`config.mk`:
```
export PLATFORM = ihp-sg13g2
export DESIGN_NAME = fm_readout_sched
export DESIGN_NICKNAME = d
export VERILOG_FILES = /design/src/rtl/fm_readout_sched_pkg.sv /design/src/rtl/fm_valid_delay.sv /design/src/rtl/fm_readout_sched.sv
export SDC_FILE = /design/constraint.sdc
export NUM_CORES = 1
export LEC_CHECK = 0
export ABC_AREA = 0
export BUFFER_PORTS_ARGS = -buffer_cell sg13g2_buf_2
export CAP_MARGIN = 20
export CORE_MARGIN = 20
export CORE_UTILIZATION = 58
export DETAILED_ROUTE_END_ITERATION = 8
export PLACE_DENSITY = 0.9
export SETUP_SLACK_MARGIN = 0.05
export SLEW_MARGIN = 30
export SYNTH_ARGS = -nofsm -noshare
export SYNTH_HDL_FRONTEND = slang
export SYNTH_SLANG_ARGS = --single-unit
```
`constraint.sdc`:
```
create_clock -name clock -period 2 [get_ports clock]
set_input_delay 0.3 -clock clock [delete_from_list [all_inputs] [get_ports clock]]
set_output_delay 0.3 -clock clock [all_outputs]
set_load 0.02 [all_outputs]
```
`src/rtl/fm_readout_sched_pkg.sv`:
```
// Shared constants for the feature-map readout scheduler: default geometry and FSM encodings.
// Also holds a small helper that decides how weight indices are formed.
package fm_readout_sched_pkg;

    localparam int NUM_KERNELS      = 4;
    localparam int FM_ADDR_BITWIDTH = 6;
    localparam int FM_DEPTH_DEF     = 64;

    typedef logic [1:0] fsm_state_t;

    localparam fsm_state_t ST_IDLE  = 2'd0;
    localparam fsm_state_t ST_READ  = 2'd1;
    localparam fsm_state_t ST_DRAIN = 2'd2;
    localparam fsm_state_t ST_DONE  = 2'd3;

    function automatic bit is_pow2(input int n);
        return (n > 0) && ((n & (n - 1)) == 0);
    endfunction

endpackage

```
`src/rtl/fm_valid_delay.sv`:
```
// Aligns issue-side tags {valid, last, weight index} with RAM read data.
// Latency: DEPTH cycles, fixed.
// Backpressure: none; shifts every cycle, synchronous active-low clear empties it.
module fm_valid_delay #(
    parameter int DEPTH   = 2,
    parameter int WADDR_W = 8
) (
    input  logic               clock,
    input  logic               clr_n,
    input  logic               in_vld,
    input  logic               in_last,
    input  logic [WADDR_W-1:0] in_waddr,
    output logic               out_vld,
    output logic               out_last,
    output logic [WADDR_W-1:0] out_waddr,
    output logic               pending
);

    typedef struct packed {
        logic               vld;
        logic               last;
        logic [WADDR_W-1:0] waddr;
    } tag_t;

    tag_t stage [DEPTH];

    always_ff @(posedge clock) begin
        if (!clr_n) begin
            for (int i = 0; i < DEPTH; i++) begin
                stage[i] <= '0;
            end
        end else begin
            stage[0] <= '{vld: in_vld, last: in_last, waddr: in_waddr};
            for (int i = 1; i < DEPTH; i++) begin
                stage[i] <= stage[i-1];
            end
        end
    end

    assign out_vld   = stage[DEPTH-1].vld;
    assign out_last  = stage[DEPTH-1].last;
    assign out_waddr = stage[DEPTH-1].waddr;

    // Entries still behind the output stage; the line is empty after the next edge when clear.
    always_comb begin
        pending = 1'b0;
        for (int i = 0; i < DEPTH - 1; i++) begin
            pending = pending | stage[i].vld;
        end
    end

endmodule

```
`src/rtl/fm_readout_sched.sv`:
```
// Sweeps every feature-map buffer through the read mux into the matrix-multiply array.
// Latency: pixel_valid follows each issued read by RAM_LATENCY cycles; done one cycle after last pixel.
// Backpressure: mm_ready low stalls issue (address holds); reads already in flight still emerge.
module fm_readout_sched
    import fm_readout_sched_pkg::*;
#(
    parameter int NUM_KERNELS = fm_readout_sched_pkg::NUM_KERNELS,
    parameter int FM_DEPTH    = FM_DEPTH_DEF,
    parameter int ADDR_W      = FM_ADDR_BITWIDTH,
    parameter int SEL_W       = 2,
    parameter int WADDR_W     = 8,
    parameter int RAM_LATENCY = 2
) (
    input  logic               clock,
    input  logic               reset,
    input  logic               buffer_full,
    input  logic               mm_ready,
    output logic [SEL_W-1:0]   ram_select,
    output logic [ADDR_W-1:0]  rd_addr,
    output logic               pixel_valid,
    output logic [WADDR_W-1:0] weight_addr,
    output logic               last_pixel,
    output logic               busy,
    output logic               done,
    output logic               buffer_release
);

    localparam logic [ADDR_W-1:0] ADDR_MAX = ADDR_W'(FM_DEPTH - 1);
    localparam logic [SEL_W-1:0]  SEL_MAX  = SEL_W'(NUM_KERNELS - 1);

    fsm_state_t         state;
    logic               issue;
    logic               issue_last;
    logic [WADDR_W-1:0] issue_waddr;
    logic [WADDR_W-1:0] tag_waddr;
    logic               tail_pending;

    assign issue      = (state == ST_READ) && mm_ready;
    assign issue_last = issue && (ram_select == SEL_MAX) && (rd_addr == ADDR_MAX);

    always_ff @(posedge clock) begin
        if (!reset) begin
            state      <= ST_IDLE;
            ram_select <= '0;
            rd_addr    <= '0;
        end else begin
            case (state)
                ST_IDLE: begin
                    if (buffer_full) begin
                        state      <= ST_READ;
                        ram_select <= '0;
                        rd_addr    <= '0;
                    end
                end
                ST_READ: begin
                    // The final issue leaves sel/addr at their last values for DRAIN and DONE.
                    if (issue_last) begin
                        state <= ST_DRAIN;
                    end else if (issue) begin
                        if (rd_addr == ADDR_MAX) begin
                            rd_addr    <= '0;
                            ram_select <= ram_select + SEL_W'(1);
                        end else begin
                            rd_addr <= rd_addr + ADDR_W'(1);
                        end
                    end
                end
                ST_DRAIN: begin
                    if (!tail_pending) begin
                        state <= ST_DONE;
                    end
                end
                ST_DONE: begin
                    state <= ST_IDLE;
                end
                default: begin
                    state <= ST_IDLE;
                end
            endcase
        end
    end

    generate
        if (is_pow2(FM_DEPTH)) begin : g_concat
            localparam int LOG2_D = $clog2(FM_DEPTH);
            assign issue_waddr = (WADDR_W'(ram_select) << LOG2_D) | WADDR_W'(rd_addr);
        end else begin : g_count
            // Non power-of-two depth: sel*FM_DEPTH+addr is just the running issue count.
            logic [WADDR_W-1:0] waddr_cnt;
            always_ff @(posedge clock) begin
                if (!reset || (state == ST_IDLE)) begin
                    waddr_cnt <= '0;
                end else if (issue) begin
                    waddr_cnt <= waddr_cnt + WADDR_W'(1);
                end
            end
            assign issue_waddr = waddr_cnt;
        end
    endgenerate

    assign tag_waddr = issue ? issue_waddr : '0;

    fm_valid_delay #(
        .DEPTH   (RAM_LATENCY),
        .WADDR_W (WADDR_W)
    ) u_valid_delay (
        .clock     (clock),
        .clr_n     (reset),
        .in_vld    (issue),
        .in_last   (issue_last),
        .in_waddr  (tag_waddr),
        .out_vld   (pixel_valid),
        .out_last  (last_pixel),
        .out_waddr (weight_addr),
        .pending   (tail_pending)
    );

    assign busy           = (state == ST_READ) || (state == ST_DRAIN);
    assign done           = (state == ST_DONE);
    assign buffer_release = (state == ST_DONE);

endmodule

```
==> impl_results.html, run 1 <==
<table>
<tr><th>Metric</th><th>Value</th></tr>
<tr><th colspan="2">Yosys</th></tr>
<tr><td>Total number of yosys warnings</td><td>1</td></tr>
<tr><td>Area contributors post-synth</td><td>sg13g2_dfrbpq_1, sg13g2_and2_1, sg13g2_a21oi_1</td></tr>
<tr><td>Synthesis-stage register bit count</td><td>30</td></tr>
<tr><td>Dominant cell type by area after synthesis</td><td>sg13g2_dfrbpq_1</td></tr>
<tr><td>Seq/Total Area, Yosys</td><td>64.3%</td></tr>
<tr><td>Mean instance size in the synthesized netlist</td><td>between 15 and 20 um2</td></tr>
<tr><td>Area fraction of the dominant cell type after synthesis</td><td>64.3%</td></tr>
<tr><td>Summed instance area of the synthesized netlist</td><td>2280 um2</td></tr>
<tr><td>Post-Syn Instances</td><td>about 120</td></tr>
<tr><td>Post-synthesis cell type count</td><td>24</td></tr>
<tr><th colspan="2">Min path</th></tr>
<tr><td>Path type of the worst min-delay path</td><td>reg2reg</td></tr>
<tr><th colspan="2">STA</th></tr>
<tr><td>Slew HR</td><td>89.5%</td></tr>
<tr><td>Maximum operating frequency</td><td>0.794 GHz</td></tr>
<tr><td>Final-report hold violation count</td><td>0</td></tr>
<tr><td>Final setup slack of the worst path</td><td>between 700 and 800 ps</td></tr>
<tr><td>Max-fanout violation count</td><td>0</td></tr>
<tr><td>Worst-margin pin slew</td><td>263 ps</td></tr>
<tr><td>Max-slew violation count</td><td>0</td></tr>
<tr><td>Worst Skew</td><td>7.83 ps</td></tr>
<tr><td>Final number of setup-violating endpoints</td><td>0</td></tr>
<tr><td>Final total negative setup slack</td><td>0 ps</td></tr>
<tr><td>Final period util</td><td>a little over three fifths</td></tr>
<tr><td>Unrepaired setup endpoints after global routing</td><td>no</td></tr>
<tr><td>Post-layout min period</td><td>1260 ps</td></tr>
<tr><th colspan="2">Setup path</th></tr>
<tr><td>Arr. time, crit path</td><td>960 ps</td></tr>
<tr><td>Start-to-end type of the worst setup path</td><td>reg2out</td></tr>
<tr><td>Endpoint required time on the critical path</td><td>1700 ps</td></tr>
<tr><td>Maximum fanout encountered on the critical timing path</td><td>7</td></tr>
<tr><td>Critical path launch point type</td><td>register</td></tr>
<tr><td>Sort of element at the end of the critical path</td><td>output port</td></tr>
<tr><th colspan="2">Floorplan</th></tr>
<tr><td>DIE HEIGHT</td><td>103 um</td></tr>
<tr><td>Initial Utilization</td><td>around 65%</td></tr>
<tr><td>Horizontal extent of the die</td><td>103 um</td></tr>
<tr><td>Count of standard-cell rows</td><td>15</td></tr>
<tr><td>Core area</td><td>3540 um2</td></tr>
<tr><td>Well tap count</td><td>0</td></tr>
<tr><td>Total die area</td><td>around 11000 um2</td></tr>
<tr><td>I/O pin total</td><td>25</td></tr>
<tr><th colspan="2">Placement</th></tr>
<tr><td>DP Cell Count</td><td>166</td></tr>
<tr><td>Detailed placement HPWL</td><td>2.80 mm</td></tr>
<tr><td>Post-Place Setup Slack</td><td>825 ps</td></tr>
<tr><td>Number of I/O port buffers</td><td>24</td></tr>
<tr><td>Global placer's final weighted congestion</td><td>0.516</td></tr>
<tr><th colspan="2">Clocking</th></tr>
<tr><td>TritonCTS clock tree</td><td>built</td></tr>
<tr><td>Root buffer cell</td><td>sg13g2_buf_2</td></tr>
<tr><td>H-Tree Level Count</td><td>3</td></tr>
<tr><td>Number of CTS-inserted buffers</td><td>9</td></tr>
<tr><td>Post-CTS Setup Repair Bufs</td><td>0</td></tr>
<tr><td>Clock slew at the register clock pins of the worst setup and hold paths</td><td>50 ps</td></tr>
<tr><td>Resized Gates After CTS</td><td>0</td></tr>
<tr><td>Buffer depth of the longest clock path</td><td>2</td></tr>
<tr><td>TritonCTS sink count</td><td>30</td></tr>
<tr><td>Total of hold buffers inserted after clock tree synthesis</td><td>0</td></tr>
<tr><td>Clk Latency, worst-skew pair</td><td>approximately 220 ps</td></tr>
<tr><th colspan="2">Cells and area</th></tr>
<tr><td>Number of antenna cells inserted</td><td>0</td></tr>
<tr><td>Layout-stage area growth over the synthesis result</td><td>21.2%</td></tr>
<tr><td>Non-filler instance count after layout</td><td>177</td></tr>
<tr><td>Share of layout cells above drive strength 1</td><td>19.8%</td></tr>
<tr><td>Final layout net count</td><td>181</td></tr>
<tr><td>Final-layout fill cell count</td><td>around 140</td></tr>
<tr><th colspan="2">Power</th></tr>
<tr><td>Overall Power</td><td>1.09 mW</td></tr>
<tr><td>Maximum ir drop on the vdd rail</td><td>~2300 uV</td></tr>
<tr><td>Pwr per Cell Area</td><td>~390 nW/um2</td></tr>
<tr><td>Leakage Power</td><td>62.1 nW</td></tr>
<tr><th colspan="2">Global route</th></tr>
<tr><td>Number of global-route vias before repair</td><td>959</td></tr>
<tr><td>Largest net degree at the start of global routing</td><td>9</td></tr>
<tr><td>GRT Resource Usage Total</td><td>5.20%</td></tr>
<tr><td>Number of antenna violations at the first check in global routing</td><td>0</td></tr>
<tr><td>First-pass GRT wire length</td><td>5.88 mm</td></tr>
<tr><td>Global route total overflow</td><td>0</td></tr>
<tr><th colspan="2">Detailed routing</th></tr>
<tr><td>Remaining routing DRC violations</td><td>0</td></tr>
<tr><td>Initial DRT Pass Iterations</td><td>4</td></tr>
<tr><td>Count of routing violations after the opening detailed-route iteration</td><td>140</td></tr>
<tr><td>Avg WL per Cell</td><td>approximately 21 um</td></tr>
<tr><td>Antenna-violating nets left</td><td>0</td></tr>
<tr><td>Via density</td><td>about 5.3</td></tr>
<tr><td>Routed WL</td><td>approximately 3.7 mm</td></tr>
<tr><td>Vias</td><td>936</td></tr>
<tr><th colspan="2">Run</th></tr>
<tr><td>Max-capacitance violation count</td><td>0</td></tr>
<tr><th colspan="2">Outcome</th></tr>
<tr><td>Result of the run</td><td>completed</td></tr>
</table>
[layer usage]
layer | part of all wire [%] | vias to the layer above | GRT usage (%) | wire length, um
Metal1 | - | 505 | - | -
Metal2 | 55 | 403 | 13.9 | 2000
Metal3 | 42 | 28 | 7.66 | 1540
Metal4 | 3.0 | 0 | 0.0457 | 110
Metal5 | 0 | - | 0 | 0
[through the flow]
stage,hold WS [ps],utilization (%),cell area (um2)
finish,265,78.3,2770
global route,278,78.3,2770
CTS,265,78.3,2770
detailed placement,252,75.6,2680
global placement,250,75.6,2680
floorplan,249,-,2490
[cells in the mapped netlist]
cell	number
sg13g2_o21ai_1	7
sg13g2_a21oi_1	10
sg13g2_nand2_1	1
sg13g2_or2_1	1
sg13g2_or4_1	1
sg13g2_nand4_1	1
sg13g2_mux2_1	1
sg13g2_a22oi_1	1
sg13g2_nand3b_1	1
sg13g2_nor3_1	6
sg13g2_tiehi	1
sg13g2_nor2_1	6
sg13g2_dfrbpq_1	30
sg13g2_nor2b_1	3
sg13g2_and2_1	20
sg13g2_buf_1	10
sg13g2_a221oi_1	1
sg13g2_nand2b_1	3
sg13g2_nor4_2	1
sg13g2_a21o_1	2
sg13g2_nand3_1	4
sg13g2_nand2b_2	1
sg13g2_and4_1	2
sg13g2_inv_1	4
[final timing paths]
path | start | to | slack, ps | depth (start not counted)
worst max register to register | rd_addr[2] | rd_addr[2] | 840 | 5
worst max-delay path | state[0] | busy | 740 | 3
worst min register to register | u_valid_delay.stage[0][4] | u_valid_delay.stage[0][14] | 260 | 1
worst min-delay path | u_valid_delay.stage[0][4] | u_valid_delay.stage[0][14] | 260 | 1
[state kept, by name, indices dropped and copies added (netlist names)]
signal	count
ram_select	2
rd_addr	6
state	2
u_valid_delay.stage	20
[area by class of cell]
| cell class | count | area [um2] | area share, % |
|---|---|---|---|
| flip-flops and latches | 30 | 1470 | 53.1 |
| tie cells | 30 | 218 | 7.86 |
| repair buffers | 29 | 254 | 9.17 |
| clock buffers | 9 | 81.6 | 2.95 |
| multi-input cells | 73 | 713 | 25.8 |
| clock inverters | 2 | 10.9 | 0.393 |
| inverters | 4 | 21.8 | 0.786 |
[power breakdown]
part,switching [mW],internal (mW),total [mW]
clock network,0.128,0.0909,0.219
registers,0.00344,0.815,0.818
logic,0.0336,0.0162,0.0498
total,0.165,0.922,1.09
[worst max-delay path: stages, from the launching register on]
cell             delay, ps
sg13g2_dfrbpq_1        260
sg13g2_nor2b_1         250
sg13g2_or2_1           130
sg13g2_buf_2           100
[cell families after synthesis]
| group | after synthesis | synth area share, % |
|---|---|---|
| other | 1 | 0.318 |
| and+or+nand+nor | 51 | 21.4 |
| buffers and inverters | 14 | 4.13 |
| DFF | 30 | 64.3 |
| muxes | 1 | 0.794 |
| AOI/OAI and AO/OA | 21 | 8.97 |
[placed cells by master (no fill, tap or decap), types with 2 or more instances in the layout]
cell / instances
sg13g2_inv_1: 6
sg13g2_nand3_1: 4
sg13g2_dfrbpq_1: 30
sg13g2_nand2b_1: 3
sg13g2_nor2b_1: 3
sg13g2_nor3_1: 6
sg13g2_tiehi: 30
sg13g2_a21oi_1: 10
sg13g2_o21ai_1: 7
sg13g2_buf_1: 5
sg13g2_buf_2: 33
sg13g2_a21o_1: 2
sg13g2_and2_1: 20
sg13g2_and4_1: 2
sg13g2_nor2_1: 6
No activity file was read; power rests on OpenSTA's default activity.
==> run 2, diff against run 1 <==
--- a/config.mk
+++ b/config.mk
@@ -9,9 +9,9 @@
 export BUFFER_PORTS_ARGS = -buffer_cell sg13g2_buf_2
 export CAP_MARGIN = 20
 export CORE_MARGIN = 20
-export CORE_UTILIZATION = 58
+export CORE_UTILIZATION = 48
 export DETAILED_ROUTE_END_ITERATION = 8
-export PLACE_DENSITY = 0.9
+export PLACE_DENSITY = 0.8
 export SETUP_SLACK_MARGIN = 0.05
 export SLEW_MARGIN = 30
 export SYNTH_ARGS = -nofsm -noshare
==> constraint.sdc (replaced) <==
create_clock -name clock -period 1.04 [get_ports clock]
set_input_delay 0.156 -clock clock [delete_from_list [all_inputs] [get_ports clock]]
set_output_delay 0.156 -clock clock [all_outputs]
set_load 0.02 [all_outputs]
==> run 2 against run 1 <==
Compared with the run above:
- cell count increased by 13%
- critical path depth increased by 2
- sequential power increased by 93%
- worst setup slack got worse by 700 ps
- combinational power increased by 120%
- via count increased by 3.5%
- die area increased by 12%
- total power increased by 99%
- utilization decreased by 11 points
==> impl_results.html, run 2 (synthesized netlist as in run 1, its figures left out) <==
<table>
<tr><th>Metric</th><th>Value</th></tr>
<tr><th colspan="2">Setup path</th></tr>
<tr><td>Sort of element at the end of the critical path</td><td>register (was output port)</td></tr>
<tr><td>Start-to-end type of the worst setup path</td><td>reg2reg (was reg2out)</td></tr>
<tr><td>Start of the worst register-to-register path</td><td>rd_addr[5] (was rd_addr[2])</td></tr>
<tr><td>Cell chain of the critical path</td><td>nand4_1 -&gt; nor4_2 -&gt; buf_2 -&gt; buf_1 -&gt; and2_1 (was nor2b_1 -&gt; or2_1 -&gt; buf_2)</td></tr>
<tr><td>Maximum fanout encountered on the critical timing path</td><td>7 (unchanged)</td></tr>
<tr><td>Endpoint required time on the critical path</td><td>1140 ps (was 1700 ps)</td></tr>
<tr><td>R2R depth</td><td>5 (unchanged)</td></tr>
<tr><td>Worst-path cell with the longest stage delay</td><td>sg13g2_dfrbpq_2 (was sg13g2_dfrbpq_1)</td></tr>
<tr><td>Reg2Reg Setup Slack</td><td>40 ps (was 840 ps)</td></tr>
<tr><td>Launching instance or port of the critical path</td><td>rd_addr[5] (was state[0])</td></tr>
<tr><td>Critical Path End</td><td>u_valid_delay.stage[0][8] (was busy)</td></tr>
<tr><td>Largest incremental delay on the critical path</td><td>200 ps (was 260 ps)</td></tr>
<tr><td>Critical path launch point type</td><td>register (unchanged)</td></tr>
<tr><td>Arr. time, crit path</td><td>1100 ps (was 960 ps)</td></tr>
<tr><td>Worst reg2reg endpoint</td><td>u_valid_delay.stage[0][8] (was rd_addr[2])</td></tr>
<tr><th colspan="2">Placement</th></tr>
<tr><td>DP Cell Count</td><td>176 (was 166)</td></tr>
<tr><td>Detailed placement HPWL</td><td>2.87 mm (was 2.80 mm)</td></tr>
<tr><td>Number of I/O port buffers</td><td>24 (unchanged)</td></tr>
<tr><td>Global placer's final weighted congestion</td><td>0.525 (was 0.516)</td></tr>
<tr><th colspan="2">Floorplan</th></tr>
<tr><td>Horizontal extent of the die</td><td>109 um (was 103 um)</td></tr>
<tr><td>DIE HEIGHT</td><td>109 um (was 103 um)</td></tr>
<tr><td>Total die area</td><td>11900 um2 (was 10600 um2)</td></tr>
<tr><td>Initial Utilization</td><td>51.8% (was 64.6%)</td></tr>
<tr><td>Core area</td><td>4410 um2 (was 3540 um2)</td></tr>
<tr><td>Count of standard-cell rows</td><td>17 (was 15)</td></tr>
<tr><td>Well tap count</td><td>0 (unchanged)</td></tr>
<tr><td>I/O pin total</td><td>25 (unchanged)</td></tr>
<tr><th colspan="2">Global route</th></tr>
<tr><td>Number of global-route vias before repair</td><td>990 (was 959)</td></tr>
<tr><td>Global route total overflow</td><td>0 (unchanged)</td></tr>
<tr><td>Largest net degree at the start of global routing</td><td>9 (unchanged)</td></tr>
<tr><td>GRT Resource Usage Total</td><td>4.63% (was 5.20%)</td></tr>
<tr><td>First-pass GRT wire length</td><td>6.05 mm (was 5.88 mm)</td></tr>
<tr><td>Number of antenna violations at the first check in global routing</td><td>0 (unchanged)</td></tr>
<tr><th colspan="2">Detailed routing</th></tr>
<tr><td>Count of routing violations after the opening detailed-route iteration</td><td>36 (was 140)</td></tr>
<tr><td>Via density</td><td>4.85 (was 5.29)</td></tr>
<tr><td>Avg WL per Cell</td><td>18.8 um (was 20.6 um)</td></tr>
<tr><td>Routed WL</td><td>3.75 mm (was 3.65 mm)</td></tr>
<tr><td>Remaining routing DRC violations</td><td>0 (unchanged)</td></tr>
<tr><td>Vias</td><td>969 (was 936)</td></tr>
<tr><td>Initial DRT Pass Iterations</td><td>4 (unchanged)</td></tr>
<tr><td>Antenna-violating nets left</td><td>0 (unchanged)</td></tr>
<tr><th colspan="2">Min path</th></tr>
<tr><td>Path type of the worst min-delay path</td><td>in2reg (was reg2reg)</td></tr>
<tr><th colspan="2">STA</th></tr>
<tr><td>Final-report hold violation count</td><td>0 (unchanged)</td></tr>
<tr><td>Post-layout min period</td><td>996 ps</td></tr>
<tr><td>Worst Skew</td><td>9.30 ps (was 7.83 ps)</td></tr>
<tr><td>Max-slew violation count</td><td>0 (unchanged)</td></tr>
<tr><td>Final number of setup-violating endpoints</td><td>0 (unchanged)</td></tr>
<tr><td>Final Hold Slack</td><td>107 ps (was 265 ps)</td></tr>
<tr><td>Worst-margin pin slew</td><td>175 ps (was 263 ps)</td></tr>
<tr><td>Slew HR</td><td>93.0% (was 89.5%)</td></tr>
<tr><td>Maximum operating frequency</td><td>1.00 GHz</td></tr>
<tr><td>Final period util</td><td>between 90 and 100%</td></tr>
<tr><td>Max-fanout violation count</td><td>0 (unchanged)</td></tr>
<tr><td>Final total negative setup slack</td><td>0 ps (unchanged)</td></tr>
<tr><td>Unrepaired setup endpoints after global routing</td><td>yes (was no)</td></tr>
<tr><th colspan="2">Cells and area</th></tr>
<tr><td>Non-filler instance count after layout</td><td>200 (was 177)</td></tr>
<tr><td>Layout-stage area growth over the synthesis result</td><td>30.4% (was 21.2%)</td></tr>
<tr><td>Most frequent cells in the layout</td><td>sg13g2_buf_2, sg13g2_tiehi, sg13g2_dfrbpq_1 (was sg13g2_buf_2, sg13g2_dfrbpq_1, sg13g2_tiehi)</td></tr>
<tr><td>Number of antenna cells inserted</td><td>0 (unchanged)</td></tr>
<tr><td>Biggest register</td><td>u_valid_delay.stage (unchanged)</td></tr>
<tr><td>Largest register FFs</td><td>20 (unchanged)</td></tr>
<tr><td>Leading registers by flop count</td><td>u_valid_delay.stage: 20 flops, rd_addr: 6 flops (unchanged)</td></tr>
<tr><td>Final Util</td><td>67.5% (was 78.3%)</td></tr>
<tr><td>Final layout net count</td><td>199 (was 181)</td></tr>
<tr><td>Share of layout cells above drive strength 1</td><td>26.0% (was 19.8%)</td></tr>
<tr><td>Most common cell after layout, fill and taps aside</td><td>sg13g2_buf_2 (unchanged)</td></tr>
<tr><th colspan="2">Clocking</th></tr>
<tr><td>Total of hold buffers inserted after clock tree synthesis</td><td>0 (unchanged)</td></tr>
<tr><td>Clock slew at the register clock pins of the worst setup and hold paths</td><td>60 ps (was 50 ps)</td></tr>
<tr><td>Number of CTS-inserted buffers</td><td>9 (unchanged)</td></tr>
<tr><td>TritonCTS clock tree</td><td>built (unchanged)</td></tr>
<tr><td>Root buffer cell</td><td>sg13g2_buf_2 (unchanged)</td></tr>
<tr><td>TritonCTS sink count</td><td>30 (unchanged)</td></tr>
<tr><td>H-Tree Level Count</td><td>3 (unchanged)</td></tr>
<tr><td>Buffer depth of the longest clock path</td><td>2 (unchanged)</td></tr>
<tr><td>Clk Latency, worst-skew pair</td><td>220 ps (about the same)</td></tr>
<tr><th colspan="2">Power</th></tr>
<tr><td>Maximum ir drop on the vdd rail</td><td>3300 uV (was 2280 uV)</td></tr>
<tr><td>Pwr per Cell Area</td><td>727 nW/um2 (was 392 nW/um2)</td></tr>
<tr><td>Leakage Power</td><td>101 nW (was 62.1 nW)</td></tr>
<tr><th colspan="2">Run</th></tr>
<tr><td>Max-capacitance violation count</td><td>0 (unchanged)</td></tr>
<tr><th colspan="2">Outcome</th></tr>
<tr><td>Result of the run</td><td>completed (unchanged)</td></tr>
</table>
## run 2: changes by cell type in the layout (fill, tap and decap cells not counted), sizes merged
cell	change
buf	+23
## run 2: through the flow
step                area (um2)  setup WS, ps  total power [mW]
global route              2980         -2.99              2.24
CTS                       2930          41.1              2.17
finish                    2980          44.1              2.17
floorplan                 2510          15.7              1.66
global placement          2760          55.6              1.69
detailed placement        2760         -19.0              1.69
## run 2: worst min-delay path by stage
stage / slack [ps] / endpoint / depth (start not counted) / start
finish: 110 / state[1] / 3 / reset
global route: 90 / state[1] / 3 / reset
CTS: 90 / state[1] / 3 / reset
detailed placement: 250 / u_valid_delay.stage[0][16] / 1 / u_valid_delay.stage[0][6]
global placement: 250 / u_valid_delay.stage[0][15] / 1 / u_valid_delay.stage[0][5]
floorplan: 240 / state[1] / 2 / reset
## run 2: area by class of cell
class	instances	area, um2
Sequential cell	30	1480
Fill cell	230	1430
Multi-Input combinational cell	73	735
Timing Repair Buffer	47	396
Tie cell	30	218
Clock buffer	14	118
Inverter	4	21.8
Clock inverter	2	10.9
## run 2: power breakdown
part | total [mW] | switching [mW] | internal, mW
clock | 0.479 | 0.250 | 0.229
sequential | 1.58 | 0.00817 | 1.57
combinational | 0.112 | 0.0682 | 0.0438
## run 2: critical path, delay by kind of cell (launching register included)
family        cells  cell delay [ps]
buf+inv           2              230
flops             1              200
simple gates      3              440
## run 2: what timing repair did
item | CTS | global route
endpoints found under the setup margin | 8 | 17
pin swaps | 2 | 6
gates resized for setup | 3 | 8
setup buffers | 4 | 5
## run 2: per-layer routing
layer	part of all wire, %	track usage [%]	vias to the layer above	routed length [um]
Metal4	2.5	0.161	0	95
Metal5	0	0	-	0
Metal3	44	7.02	20	1650
Metal2	53	12.0	405	2000
Metal1	-	-	544	-
==> run 3, diff against run 2 <==
--- a/config.mk
+++ b/config.mk
@@ -8,10 +8,11 @@
 export ABC_AREA = 0
 export BUFFER_PORTS_ARGS = -buffer_cell sg13g2_buf_2
 export CAP_MARGIN = 20
-export CORE_MARGIN = 20
-export CORE_UTILIZATION = 48
+export CORE_MARGIN = 22
+export CORE_UTILIZATION = 56
+export CTS_BUF_LIST = sg13g2_buf_4 sg13g2_buf_8
 export DETAILED_ROUTE_END_ITERATION = 8
-export PLACE_DENSITY = 0.8
+export PLACE_DENSITY = 0.88
 export SETUP_SLACK_MARGIN = 0.05
 export SLEW_MARGIN = 30
 export SYNTH_ARGS = -nofsm -noshare
==> constraint.sdc (replaced) <==
create_clock -name clock -period 1.1 [get_ports clock]
set_input_delay 0.165 -clock clock [delete_from_list [all_inputs] [get_ports clock]]
set_output_delay 0.165 -clock clock [all_outputs]
set_load 0.02 [all_outputs]
==> run 3 against run 2 <==
Compared with the run above:
- sequential cell count is the same
- cell count decreased by 4.0%
- largest power group unchanged
- count of clock-buffer cells in the layout decreased by 5
- first-iteration DRC count rose to 4.6 times the previous value
==> impl_results.html, run 3 (synthesized netlist as in run 1, its figures left out) <==
<table>
<tr><th>Metric</th><th>Value</th></tr>
<tr><th colspan="2">Floorplan</th></tr>
<tr><td>I/O pin total</td><td>25 (unchanged)</td></tr>
<tr><td>Initial Utilization</td><td>59.6% (was 51.8%)</td></tr>
<tr><td>Total die area</td><td>11600 um2 (was 11900 um2)</td></tr>
<tr><td>Count of standard-cell rows</td><td>16 (was 17)</td></tr>
<tr><td>Horizontal extent of the die</td><td>108 um (was 109 um)</td></tr>
<tr><td>Well tap count</td><td>0 (unchanged)</td></tr>
<tr><td>DIE HEIGHT</td><td>108 um (was 109 um)</td></tr>
<tr><td>Core area</td><td>3830 um2 (was 4410 um2)</td></tr>
<tr><th colspan="2">Detailed routing</th></tr>
<tr><td>Initial DRT Pass Iterations</td><td>4 (unchanged)</td></tr>
<tr><td>Via density</td><td>5.09 (was 4.85)</td></tr>
<tr><td>Wire length on Metal2</td><td>2.24 mm (was 2.00 mm)</td></tr>
<tr><td>Vias</td><td>977 (was 969)</td></tr>
<tr><td>Antenna-violating nets left</td><td>0 (unchanged)</td></tr>
<tr><td>DR top layer</td><td>Metal4 (unchanged)</td></tr>
<tr><td>Remaining routing DRC violations</td><td>0 (unchanged)</td></tr>
<tr><td>Routed Metal4 length</td><td>277 um (was 95 um)</td></tr>
<tr><td>Avg WL per Cell</td><td>20.7 um (was 18.8 um)</td></tr>
<tr><td>Routed WL</td><td>3.97 mm (was 3.75 mm)</td></tr>
<tr><td>Sum of Metal3 wire segment lengths after detailed routing</td><td>1.45 mm (was 1.65 mm)</td></tr>
<tr><td>Count of routing violations after the opening detailed-route iteration</td><td>164 (was 36)</td></tr>
<tr><th colspan="2">Cells and area</th></tr>
<tr><td>Final layout net count</td><td>196 (was 199)</td></tr>
<tr><td>Share of layout cells above drive strength 1</td><td>23.4% (was 26.0%)</td></tr>
<tr><td>Biggest register</td><td>u_valid_delay.stage (unchanged)</td></tr>
<tr><td>Most common cell after layout, fill and taps aside</td><td>sg13g2_tiehi (was sg13g2_buf_2)</td></tr>
<tr><td>Leading registers by flop count</td><td>u_valid_delay.stage: 20 flops, rd_addr: 6 flops (unchanged)</td></tr>
<tr><td>Layout-stage area growth over the synthesis result</td><td>29.4% (was 30.4%)</td></tr>
<tr><td>Number of antenna cells inserted</td><td>0 (unchanged)</td></tr>
<tr><td>Largest register FFs</td><td>20 (unchanged)</td></tr>
<tr><td>Most frequent cells in the layout</td><td>sg13g2_tiehi, sg13g2_buf_2, sg13g2_dfrbpq_1 (was sg13g2_buf_2, sg13g2_tiehi, sg13g2_dfrbpq_1)</td></tr>
<tr><td>Post-Layout Inst Area</td><td>2960 um2 (was 2980 um2)</td></tr>
<tr><th colspan="2">Setup path</th></tr>
<tr><td>Crit-path leading delay family</td><td>simple AND/OR/NAND/NOR gates (unchanged)</td></tr>
<tr><td>Critical path launch point type</td><td>register (unchanged)</td></tr>
<tr><td>Path length in cells of the critical path</td><td>5 (unchanged)</td></tr>
<tr><td>Start-to-end type of the worst setup path</td><td>reg2reg (unchanged)</td></tr>
<tr><td>Largest incremental delay on the critical path</td><td>220 ps (was 200 ps)</td></tr>
<tr><td>Sort of element at the end of the critical path</td><td>register (unchanged)</td></tr>
<tr><td>CP Buf/Inv Count</td><td>1 (was 2)</td></tr>
<tr><td>Endpoint required time on the critical path</td><td>1170 ps (was 1140 ps)</td></tr>
<tr><td>Launching instance or port of the critical path</td><td>rd_addr[5] (unchanged)</td></tr>
<tr><td>R2R depth</td><td>5 (unchanged)</td></tr>
<tr><td>Cell chain of the critical path</td><td>nand4_1 -&gt; nor4_2 -&gt; buf_2 -&gt; o21ai_1 -&gt; a21oi_1 (was nand4_1 -&gt; nor4_2 -&gt; buf_2 -&gt; buf_1 -&gt; and2_1)</td></tr>
<tr><td>Arr. time, crit path</td><td>1100 ps (about the same)</td></tr>
<tr><td>Start of the worst register-to-register path</td><td>rd_addr[5] (unchanged)</td></tr>
<tr><td>Maximum fanout encountered on the critical timing path</td><td>7 (unchanged)</td></tr>
<tr><td>Worst-path cell with the longest stage delay</td><td>sg13g2_nor4_2 (was sg13g2_dfrbpq_2)</td></tr>
<tr><th colspan="2">Global route</th></tr>
<tr><td>Largest net degree at the start of global routing</td><td>9 (unchanged)</td></tr>
<tr><td>First-pass GRT wire length</td><td>6.04 mm (was 6.05 mm)</td></tr>
<tr><td>GRT Resource Usage Total</td><td>5.20% (was 4.63%)</td></tr>
<tr><td>Global route total overflow</td><td>0 (unchanged)</td></tr>
<tr><td>Number of global-route vias before repair</td><td>966 (was 990)</td></tr>
<tr><td>Number of antenna violations at the first check in global routing</td><td>0 (unchanged)</td></tr>
<tr><th colspan="2">STA</th></tr>
<tr><td>Unrepaired setup endpoints after global routing</td><td>no (was yes)</td></tr>
<tr><td>Final period util</td><td>93.5% (was 95.8%)</td></tr>
<tr><td>Worst Skew</td><td>4.27 ps (was 9.30 ps)</td></tr>
<tr><td>Slew HR</td><td>93.1% (was 93.0%)</td></tr>
<tr><td>Max-slew violation count</td><td>0 (unchanged)</td></tr>
<tr><td>Worst-margin pin slew</td><td>173 ps (was 175 ps)</td></tr>
<tr><td>Final-report hold violation count</td><td>0 (unchanged)</td></tr>
<tr><td>Max-fanout violation count</td><td>0 (unchanged)</td></tr>
<tr><td>Maximum operating frequency</td><td>0.973 GHz (was 1.00 GHz)</td></tr>
<tr><td>Post-layout min period</td><td>1030 ps (was 996 ps)</td></tr>
<tr><td>Final total negative setup slack</td><td>0 ps (unchanged)</td></tr>
<tr><td>Final number of setup-violating endpoints</td><td>0 (unchanged)</td></tr>
<tr><th colspan="2">Clocking</th></tr>
<tr><td>Clk Latency, worst-skew pair</td><td>210 ps (was 220 ps)</td></tr>
<tr><td>H-Tree Level Count</td><td>3 (unchanged)</td></tr>
<tr><td>Root buffer cell</td><td>sg13g2_buf_4 (was sg13g2_buf_2)</td></tr>
<tr><td>Total of hold buffers inserted after clock tree synthesis</td><td>0 (unchanged)</td></tr>
<tr><td>Number of CTS-inserted buffers</td><td>9 (unchanged)</td></tr>
<tr><td>TritonCTS clock tree</td><td>built (unchanged)</td></tr>
<tr><td>Buffer depth of the longest clock path</td><td>2 (unchanged)</td></tr>
<tr><td>Clock slew at the register clock pins of the worst setup and hold paths</td><td>40 ps (was 60 ps)</td></tr>
<tr><td>TritonCTS sink count</td><td>30 (unchanged)</td></tr>
<tr><th colspan="2">Min path</th></tr>
<tr><td>Hold Path Cell Cnt</td><td>3 (unchanged)</td></tr>
<tr><td>Worst min-delay path startpoint</td><td>reset (unchanged)</td></tr>
<tr><td>Path type of the worst min-delay path</td><td>in2reg (unchanged)</td></tr>
<tr><th colspan="2">Placement</th></tr>
<tr><td>Detailed placement HPWL</td><td>3.03 mm (was 2.87 mm)</td></tr>
<tr><td>Number of I/O port buffers</td><td>24 (unchanged)</td></tr>
<tr><td>Global placer's final weighted congestion</td><td>0.502 (was 0.525)</td></tr>
<tr><td>Placed inst area</td><td>2730 um2 (was 2760 um2)</td></tr>
<tr><th colspan="2">Outcome</th></tr>
<tr><td>Result of the run</td><td>completed (unchanged)</td></tr>
<tr><th colspan="2">Power</th></tr>
<tr><td>Pwr per Cell Area</td><td>727 nW/um2 (about the same)</td></tr>
<tr><td>Maximum ir drop on the vdd rail</td><td>6110 uV (was 3300 uV)</td></tr>
<tr><td>Leakage Power</td><td>73.9 nW (was 101 nW)</td></tr>
<tr><th colspan="2">Run</th></tr>
<tr><td>Max-capacitance violation count</td><td>0 (unchanged)</td></tr>
</table>
==> run 3: cell types whose count changed in the layout (fill, tap and decap cells not counted), moves of 2 or more <==
cell	change
sg13g2_buf_2	-13
sg13g2_dfrbpq_1	+2
sg13g2_buf_1	-5
sg13g2_buf_4	+10
sg13g2_dfrbpq_2	-2
==> run 3: area by class of cell <==
class                           instances  area, um2
Clock buffer                            9        131
Clock inverter                          2       10.9
Fill cell                             154        876
Inverter                                4       21.8
Multi-Input combinational cell         73        724
Sequential cell                        30       1480
Tie cell                               30        218
Timing Repair Buffer                   44        374
==> run 3: per-layer routing <==
metal | vias to the layer above | track usage (%)
Metal5 | - | 0
Metal4 | 0 | 0.740
Metal3 | 42 | 6.60
Metal2 | 402 | 14.7
Metal1 | 533 | -
==> run 3: through the flow <==
step | setup WS (ps) | power [mW] | std cells | hold slack (ps) | utilization, %
6_report | 72.0 | 2.15 | 192 | 173 | 77.1
4_1_cts | 52.0 | 2.15 | 188 | 168 | 75.8
3_5_place_dp | 33.8 | 1.60 | 174 | 251 | 71.4
5_1_grt | 18.7 | 2.22 | 192 | 164 | 77.1
2_1_floorplan | 54.3 | 1.57 | 147 | 249 | -
3_3_place_gp | 105 | 1.60 | 174 | 250 | 71.4
==> run 3: power by group <==
part,internal [mW],switching (mW)
Sequential,1.49,0.00830
Combinational,0.0395,0.0639
Clock,0.304,0.245
Total,1.83,0.317
==> run 3: final timing paths <==
path | to | slack (ps)
setup / recovery | rd_addr[0] | 70
hold / removal | state[1] | 170
setup reg to reg | rd_addr[0] | 70
hold reg to reg | u_valid_delay.stage[0][10] | 260
==> run 3: worst min-delay path, stage by stage <==
cell            delay (ps)
sg13g2_buf_2           100
sg13g2_o21ai_1          60
sg13g2_inv_1            30
==> run 3: timing repair <==
item,in CTS,in global routing
setup endpoints to repair,4,13
hold endpoints to repair,0,0
pin swaps,0,4
setup buffers,3,4
gates resized for setup,2,6
